**src/rtl/cpu_pkg.sv**
```systemverilog
// Shared definitions for the 5-stage MIPS core pipeline.
// Holds the decoded control bundle layout (LSB first), its width, the bubble
// encoding, per-field bit indices, and a helper that tells whether an
// instruction reads rt as a source operand.
package cpu_pkg;

    localparam int CTRL_W = 21;

    // Field bit positions inside the packed control bundle
    localparam int REGDST_BIT        = 0;
    localparam int BRANCH_BIT        = 1;
    localparam int BRANCH_TYPE_BIT   = 2;
    localparam int JUMP_BIT          = 3;
    localparam int MEM_TO_REG_BIT    = 4;
    localparam int MEM_WRITE_LO      = 5;
    localparam int MEM_WRITE_HI      = 8;
    localparam int ALU_SRC_BIT       = 9;
    localparam int ALU_SHIFT_IMM_BIT = 10;
    localparam int REG_WRITE_BIT     = 11;
    localparam int LOAD_IMM_BIT      = 12;
    localparam int ZERO_EX_BIT       = 13;
    localparam int EOP_BIT           = 14;
    localparam int MEM_RD_W_LO       = 15;
    localparam int MEM_RD_W_HI       = 16;
    localparam int ALU_CTRL_LO       = 17;
    localparam int ALU_CTRL_HI       = 20;

    // Declared MSB first so the packed layout matches the bit indices above
    typedef struct packed {
        logic [3:0] alu_control;
        logic [1:0] mem_read_width;
        logic       eop;
        logic       zero_ex;
        logic       load_imm;
        logic       reg_write;
        logic       alu_shift_imm;
        logic       alu_src;
        logic [3:0] mem_write;
        logic       mem_to_reg;
        logic       jump;
        logic       branch_type;
        logic       branch;
        logic       regdst;
    } ctrlBundle_t;

    // All-zero bundle: no register write, no memory write, no EOP
    localparam logic [CTRL_W-1:0] CTRL_BUBBLE = '0;

    // rt is a source for R-type ops, stores (data) and compare-branches.
    // Jumps that happen to set the branch bit do not read rt.
    function automatic logic usesRt(input logic regDst, input logic [3:0] memWrite,
                                    input logic branch, input logic jump);
        return regDst | (|memWrite) | (branch & ~jump);
    endfunction

endpackage

```
**src/rtl/id_ex_stage.sv**
```systemverilog
// ID/EX pipeline register with load-use hazard detection.
//
// Ports:
//   clk, reset          core clock, synchronous active-high reset
//   en                  debug-unit advance enable; 0 freezes every register
//   flush               taken branch/jump; instruction in ID is discarded
//   id_ctrl, id_*       decoded control bundle, operands and fields from ID
//   ex_ctrl, ex_*       registered copies presented to EX
//   stall               combinational; upstream holds PC and IF/ID
//   halted              sticky, set once an EOP instruction leaves EX
//   bubble_cnt          saturating count of load-use bubbles inserted
//
// hazard_unit is kept here as a standalone combinational block so a later
// forwarding unit can reuse it without pulling in the pipeline register.

module hazard_unit
    import cpu_pkg::*;
(
    input  logic       exMemToReg,
    input  logic [4:0] exRt,
    input  logic       idRegDst,
    input  logic [3:0] idMemWrite,
    input  logic       idBranch,
    input  logic       idJump,
    input  logic [4:0] idRs,
    input  logic [4:0] idRt,
    input  logic       en,
    input  logic       flush,
    input  logic       halted,
    output logic       loadUse,
    output logic       stall
);

    logic rtIsSource;

    always_comb begin
        rtIsSource = usesRt(idRegDst, idMemWrite, idBranch, idJump);
        // r0 is hardwired to zero, so a load into it never creates a dependency
        loadUse    = exMemToReg & (exRt != 5'd0) &
                     ((exRt == idRs) | (rtIsSource & (exRt == idRt)));
        // A flush or halt replaces the ID instruction anyway, so holding it is pointless
        stall      = loadUse & en & ~flush & ~halted;
    end

endmodule

module id_ex_stage
    import cpu_pkg::*;
#(
    parameter int DATA_W = 32,
    parameter int CNT_W  = 16
) (
    input  logic              clk,
    input  logic              reset,
    input  logic              en,
    input  logic              flush,
    input  logic [CTRL_W-1:0] id_ctrl,
    input  logic [DATA_W-1:0] id_pc_plus4,
    input  logic [DATA_W-1:0] id_rdata1,
    input  logic [DATA_W-1:0] id_rdata2,
    input  logic [DATA_W-1:0] id_imm,
    input  logic [4:0]        id_rs,
    input  logic [4:0]        id_rt,
    input  logic [4:0]        id_rd,
    input  logic [4:0]        id_shamt,
    output logic [CTRL_W-1:0] ex_ctrl,
    output logic [DATA_W-1:0] ex_pc_plus4,
    output logic [DATA_W-1:0] ex_rdata1,
    output logic [DATA_W-1:0] ex_rdata2,
    output logic [DATA_W-1:0] ex_imm,
    output logic [4:0]        ex_rs,
    output logic [4:0]        ex_rt,
    output logic [4:0]        ex_rd,
    output logic [4:0]        ex_shamt,
    output logic              stall,
    output logic              halted,
    output logic [CNT_W-1:0]  bubble_cnt
);

    ctrlBundle_t idCtrlS;
    ctrlBundle_t exCtrlS;
    logic        loadUse;

    assign idCtrlS = ctrlBundle_t'(id_ctrl);
    assign exCtrlS = ctrlBundle_t'(ex_ctrl);

    hazard_unit uHazard (
        .exMemToReg (exCtrlS.mem_to_reg),
        .exRt       (ex_rt),
        .idRegDst   (idCtrlS.regdst),
        .idMemWrite (idCtrlS.mem_write),
        .idBranch   (idCtrlS.branch),
        .idJump     (idCtrlS.jump),
        .idRs       (id_rs),
        .idRt       (id_rt),
        .en         (en),
        .flush      (flush),
        .halted     (halted),
        .loadUse    (loadUse),
        .stall      (stall)
    );

    always_ff @(posedge clk) begin
        if (reset) begin
            ex_ctrl     <= CTRL_BUBBLE;
            ex_pc_plus4 <= '0;
            ex_rdata1   <= '0;
            ex_rdata2   <= '0;
            ex_imm      <= '0;
            ex_rs       <= '0;
            ex_rt       <= '0;
            ex_rd       <= '0;
            ex_shamt    <= '0;
            halted      <= 1'b0;
            bubble_cnt  <= '0;
        end else if (en) begin
            // The EOP instruction still moves on this edge; halt takes effect next
            if (exCtrlS.eop)
                halted <= 1'b1;

            if (halted || flush || loadUse) begin
                ex_ctrl     <= CTRL_BUBBLE;
                ex_pc_plus4 <= '0;
                ex_rdata1   <= '0;
                ex_rdata2   <= '0;
                ex_imm      <= '0;
                ex_rs       <= '0;
                ex_rt       <= '0;
                ex_rd       <= '0;
                ex_shamt    <= '0;
                // Only genuine load-use bubbles are counted (not flush/halt ones)
                if (!halted && !flush && (bubble_cnt != '1))
                    bubble_cnt <= bubble_cnt + CNT_W'(1);
            end else begin
                ex_ctrl     <= id_ctrl;
                ex_pc_plus4 <= id_pc_plus4;
                ex_rdata1   <= id_rdata1;
                ex_rdata2   <= id_rdata2;
                ex_imm      <= id_imm;
                ex_rs       <= id_rs;
                ex_rt       <= id_rt;
                ex_rd       <= id_rd;
                ex_shamt    <= id_shamt;
            end
        end
    end

endmodule
```
**config.mk**
```make
export PLATFORM = ihp-sg13g2
export DESIGN_NAME = id_ex_stage
export DESIGN_NICKNAME = d
export VERILOG_FILES = /design/src/rtl/cpu_pkg.sv /design/src/rtl/id_ex_stage.sv
export SDC_FILE = /design/constraint.sdc
export NUM_CORES = 1
export LEC_CHECK = 0
export ABC_AREA = 1
export BUFFER_PORTS_ARGS = -buffer_cell sg13g2_buf_2
export CAP_MARGIN = 20
export CORE_ASPECT_RATIO = 1.1
export CORE_MARGIN = 17
export CORE_UTILIZATION = 44
export DETAILED_ROUTE_END_ITERATION = 10
export HOLD_SLACK_MARGIN = 0.12
export PLACE_DENSITY = 0.78
export SYNTH_ARGS = -nofsm -noshare
export SYNTH_HDL_FRONTEND = slang
export SYNTH_HIERARCHICAL = 1
export SYNTH_SLANG_ARGS = --single-unit
```
**constraint.sdc**
```tcl
create_clock -name clk -period 1.18 [get_ports clk]
set_input_delay 0.236 -clock clk [delete_from_list [all_inputs] [get_ports clk]]
set_output_delay 0.236 -clock clk [all_outputs]
set_load 0.03 [all_outputs]
```
# Word level (Yosys, flattened, before mapping)
# Cells that the tools add are included.
# Widths: inputs -> output; s select.
# op_classes
reduce_logical,10
multipliers,0
magnitude_cmp,0
shift,0
eq_ne,3
bitwise_logic,13
addsub,1
div_mod_pow,0
muxes,9
# op_table
operator,count
$mux 32,4
$mux 21,1
$mux 5,4
$add 16x1->16 const B,1
$ne 16x16->1 const B,1
$eq 5x5->1,2
$and 1x1->1,7
$reduce_bool 5->1,1
$reduce_or 4->1,1
$not 1->1,3
$or 1x1->1,3
$reduce_and 3->1,1
$logic_and 1x1->1,2
$logic_not 1->1,2
$logic_or 1x1->1,2
$reduce_and 2->1,1
# totals
reg_bits,186
romBits,0
mem_bits_rw,0
output_inout_bits,187
input_bits,173
latch_bits,0
mem_count,0

# Logic depth before layout (Yosys ltp)
# logic_depth
depth_word,9
depth_mapped,15

# Hierarchy
# The synthesis kept the hierarchy.
# modules_own_cells
module,cells_per_inst,instances,area_each_um2,seq_area_each_um2
id_ex_stage,695,1,13637.9,9111.9
hazard_unit,37,1,353.8,0.0

# Least setup slack after synthesis
# Ideal clock, no wire load.
# synth_timing
path_kind,register -> register
start,reg bubble_cnt[0]
end,reg bubble_cnt[0]
period_less_slack_ps,1408
required_time_ps,1060
slack_ps,-228
path_stages_with_launch,10
arrival_ps,1287
cell_sequence,dfrbpq_1 -> nand3_1 -> nor3_2 -> nand4_1 -> nor3_2 -> nand4_1 -> buf_8 -> buf_4 -> a21oi_1 -> nor2_1
# synth_between
elab_chain_len,3
elab_cells_between_ends,4
# synth_lines
element,line,source
start: declaration,id_ex_stage.sv:77,output logic [CNT_W-1:0] bubble_cnt
start signal: assignment,id_ex_stage.sv:133,bubble_cnt <= bubble_cnt + CNT_W'(1);
"parallel branches: the longest is 3 deep, another holds $add 16x1->16",--,
# Several ways; the timed one is not identified.
# A chain may end at the register's enable or synchronous reset.

# Final worst setup path
# layout_timing
start,reg ex_rt[1]
end,reg ex_rdata2[25]
# layout_between
elab_chain_len,6
elab_cells_between_ends,9
# layout_lines
element,line,source
start: declaration,id_ex_stage.sv:72,"output logic [4:0] ex_rt,"
start signal: assignment,id_ex_stage.sv:141,ex_rt <= id_rt;
$eq 5x5->1,id_ex_stage.sv:40,((exRt == idRs) | (rtIsSource & (exRt == idRt)));
$and 1x1->1,id_ex_stage.sv:40,
$or 1x1->1,id_ex_stage.sv:40,
$and 1x1->1 *,id_ex_stage.sv:39,loadUse = exMemToReg & (exRt != 5'd0) &
via loadUse,id_ex_stage.sv:82,logic loadUse;
$logic_or 1x1->1 *,id_ex_stage.sv:121,if (halted || flush || loadUse) begin
$mux 32 *,id_ex_stage.sv:121,
end signal: assignment,id_ex_stage.sv:138,ex_rdata2 <= id_rdata2;
end: declaration,id_ex_stage.sv:69,"output logic [DATA_W-1:0] ex_rdata2,"
# Mark *: on every way through the listed nets, which the timed path passes. The rest lies on a longest branch.

==> impl_table.tex <==
\begin{tabular}{lr}
\hline
Metric & Value \\
\hline
\multicolumn{2}{l}{\textbf{Floorplan}} \\
Tapcell Cnt & 0 \\
Number of top-level pins & 360 \\
Effective utilization at floorplan & 45.5\% \\
Number of core rows & 48 \\
Full die area & 45100 um\^{}2 \\
Width of the die & 204 um \\
Placeable core region & 30700 um\^{}2 \\
Chip Height & 221 um \\
\multicolumn{2}{l}{\textbf{STA}} \\
Number of pins with negative max-slew slack in the final report & 0 \\
Worst-case clock skew & 0.00871 ns \\
Number of setup violations in the final report & 186 \\
Setup ws final & -0.338 ns \\
Transition at the pin with the smallest max-transition slack & 0.204 ns \\
Setup repair after global routing missed its margin & yes \\
Minimum clock period after layout & 1.52 ns \\
Number of max-fanout violations in the final report & 1 \\
Max frequency & 659 MHz \\
Portion of the clock cycle consumed by the worst path in the final layout & 129\% \\
Setup TNS Final & -47.70 ns \\
Post-Route Hold Slack & 0.152 ns \\
Worst slew margin relative to its limit & 91.9\% \\
Number of endpoints with negative hold slack in the final report & 0 \\
\multicolumn{2}{l}{\textbf{Yosys}} \\
Post-synthesis share of cell area spent on xor and xnor gates & 1.76\% \\
Warnings from Yosys & 4 \\
Portion of the post-synthesis area used by sequential elements & 65.1\% \\
Post-Syn Area per Cell & 19.1 um\^{}2 \\
Area share of and/or/nand/nor cells after synthesis & 14.5\% \\
Cell types with the largest area share after synthesis & sg13g2\_dfrbpq\_1 65\%, sg13g2\_a22oi\_1 13\%, sg13g2\_nor2\_1 9.6\% \\
Post-synth top flop & sg13g2\_dfrbpq\_1 \\
Unique masters post-synth & 25 \\
Mux contribution to synthesized area & 0\% \\
Most used standard cells in the synthesized netlist & 186 x sg13g2\_dfrbpq\_1, 185 x sg13g2\_nor2\_1, 169 x sg13g2\_a22oi\_1 \\
Top cell type's share of synthesized area & 65.1\% \\
Largest family of logic cells by synthesized area & simple AND/OR/NAND/NOR gates \\
Share of the synthesized area in compound gates (AO/OA/AOI/OAI) & 14.1\% \\
Synthesized area & 14000 um\^{}2 \\
Leading area contributor after synthesis & sg13g2\_dfrbpq\_1 \\
Post-synthesis sequential element count & 186 \\
Synthesized instance count & 732 \\
Most instantiated library cell after synthesis & sg13g2\_dfrbpq\_1 \\
\multicolumn{2}{l}{\textbf{Finish}} \\
Net count of the finished layout & 1786 \\
Count of fill cells added during filler insertion & 922 \\
Antenna diodes & 0 \\
Fraction of final layout cells sized beyond drive strength 1 & 34.3\% \\
Post-synthesis to final-layout area growth & 82.6\% \\
\multicolumn{2}{l}{\textbf{Pwr}} \\
Gate power share & 11.2\% \\
NetSw & 3.15 mW \\
Total internal power & 13.8 mW \\
Clock power frac & 36.4\% \\
Reported leakage power & 634 nW \\
Sw frac & 18.5\% \\
Power density over the cells & 664 nW/um\^{}2 \\
Peak supply drop & 12.1 mV \\
Sequential group share of total power & 52.4\% \\
Total power & 17.0 mW \\
\multicolumn{2}{l}{\textbf{Detailed routing}} \\
Final wirelength & 54800 um \\
Final routed wire length divided by cell count & 33.8 um \\
TritonRoute pass-1 iters & 5 \\
\# DRC & 0 \\
Average vias per placed instance & 5.97 \\
Antenna Violating Nets Remaining & 0 \\
Total vias in the final route & 9661 \\
Starting DRC count in detailed routing & 939 \\
\multicolumn{2}{l}{\textbf{Setup path}} \\
Crit Path Max Fanout & 8 \\
Startpoint-to-endpoint class of the critical path & reg -> reg \\
Register-to-Register Setup Slack & -0.34 ns \\
Element type at the critical path start & flop \\
Worst path arrival time & 1.76 ns \\
Crit path required time & 1.43 ns \\
Worst Setup End Kind & flop \\
\multicolumn{2}{l}{\textbf{CTS}} \\
Total number of H-tree levels & 5 \\
Clock slew at the register clock pins of the worst setup and hold paths & 0.03 ns \\
Number of buffers inserted during clock tree synthesis & 49 \\
Clock Sink Count & 186 \\
CTS root buf & sg13g2\_buf\_8 \\
Maximum clock insertion buffer count & 3 \\
Clock tree from TritonCTS & done \\
Clock insertion delay at the later pin of the skew report & 0.37 ns \\
\multicolumn{2}{l}{\textbf{Status}} \\
Run status & finished with violations \\
Violated checks & fanout limit, setup timing \\
\multicolumn{2}{l}{\textbf{Place}} \\
Count of input and output buffers & 359 \\
Global placement routability congestion & 0.595 \\
Placed wire-length estimate after detailed placement & 31300 um \\
\multicolumn{2}{l}{\textbf{Global routing}} \\
Number of global-route vias before repair & 9508 \\
Overall routing resource usage & 15.5\% \\
Global-route wire length before repair & 77700 um \\
Antenna violations before repair & 0 \\
Global-route congestion overflow total & 0 \\
Largest net degree at the start of global routing & 17 \\
\multicolumn{2}{l}{\textbf{Hold path}} \\
Type of the most critical hold path & in -> reg \\
\multicolumn{2}{l}{\textbf{Job}} \\
Total of max-cap violations & 0 \\
\hline
\end{tabular}
==> kinds of logic after synthesis <==
kind of cell	count (synthesis)
other	1
and+or+nand+nor	260
xor gates and xnor gates	17
buffers and inverters	84
DFF	186
AOI/OAI and AO/OA	184
==> layer usage <==
layer	wire (um)	share of wire (%)	global-route usage [%]
Metal5	25	0.046	0
Metal4	5740	10	2.60
Metal3	19800	36	19.5
Metal2	29100	53	43.3
==> layout by cell type, fill, tap and decap left out <==
cell type / count
sg13g2_buf_2: 375
sg13g2_tiehi: 186
sg13g2_dfrbpq_1: 177
sg13g2_nor2_1: 174
sg13g2_a22oi_1: 169
sg13g2_dlygate4sd3_1: 162
sg13g2_buf_1: 104
sg13g2_buf_8: 65
sg13g2_buf_16: 46
sg13g2_inv_1: 26
sg13g2_nand2_2: 17
sg13g2_nand3_1: 17
sg13g2_nand2_1: 14
sg13g2_nor2_2: 13
sg13g2_xnor2_1: 13
sg13g2_a21oi_2: 10
sg13g2_nor3_2: 9
sg13g2_dfrbpq_2: 9
sg13g2_a21oi_1: 5
sg13g2_nor2b_2: 4
sg13g2_nor2b_1: 4
sg13g2_xor2_1: 4
sg13g2_nor3_1: 3
sg13g2_inv_2: 3
sg13g2_nand4_1: 3
sg13g2_buf_4: 3
sg13g2_nor4_1: 1
sg13g2_inv_4: 1
sg13g2_nand2b_1: 1
==> repair_timing <==
action / in CTS / in global routing
pin swaps: 49 / 52
setup endpoints to repair: 186 / 186
hold buffers: 162 / 0
setup buffers: 8 / 5
hold endpoints to repair: 161 / 0
resized for setup: 81 / 47
==> through the flow <==
step / cells / util, % / cell area (um^2) / setup WS [ns]
2_1_floorplan: 917 / - / 15500 / -0.129
4_1_cts: 1614 / 81.7 / 25100 / -0.264
3_3_place_gp: 1385 / 64.9 / 20000 / -0.249
5_1_grt: 1618 / 83.1 / 25600 / -0.392
6_report: 1618 / 83.1 / 25600 / -0.338
3_5_place_dp: 1388 / 65.0 / 20000 / -0.481
==> power by group through the flow <==
| stage | logic [mW] | registers [mW] | clock network [mW] |
|---|---|---|---|
| final | 1.90 | 8.89 | 6.18 |
| after global routing | 1.99 | 8.90 | 6.45 |
| after CTS | 1.70 | 8.88 | 6.07 |
| after detailed placement | 1.20 | 8.95 | 0 |
| after global placement | 1.18 | 8.94 | 0 |
| after floorplan | 0.386 | 9.13 | 0 |
==> worst max-delay path, stage by stage (launching register included) <==
cell and delay, ns:
sg13g2_dfrbpq_2 0.21, sg13g2_xnor2_1 0.13, sg13g2_nand2_2 0.10, sg13g2_nor2_2 0.09, sg13g2_nand2_2 0.07, sg13g2_nand2_2 0.04
sg13g2_nand2_2 0.06, sg13g2_buf_2 0.08, sg13g2_inv_2 0.03, sg13g2_nor2b_2 0.04, sg13g2_buf_8 0.09, sg13g2_buf_16 0.08
sg13g2_buf_16 0.08, sg13g2_buf_16 0.08, sg13g2_a22oi_1 0.13, sg13g2_nor2_1 0.08
==> layout make-up <==
class	instances	area, um^2	area share, %
clock buffers	50	1510	5.91
inverters	24	142	0.554
tie cells	186	1350	5.28
repair buffers	705	8950	35.0
clock inverters	6	32.7	0.128
flip-flops and latches	186	9130	35.7
multi-input cells	461	4440	17.4
==> sequential cells by signal, indices dropped and copies added (netlist names) <==
name         cells
ex_ctrl         21
ex_rd            5
ex_pc_plus4     32
bubble_cnt      16
ex_imm          32
ex_rt            5
ex_rdata1       32
halted           1
ex_rdata2       32
ex_rs            5
ex_shamt         5
==> path summary, 6_finish.rpt <==
check	from	endpoint	cells after the start
worst min register to register	ex_imm[15]	ex_imm[15]	2
worst max register to register	ex_rt[1]	ex_rdata2[25]	15
worst min-delay path	id_rs[2]	ex_rs[2]	4
worst max-delay path	ex_rt[1]	ex_rdata2[25]	15
Power figures use the tool's default switching activity.
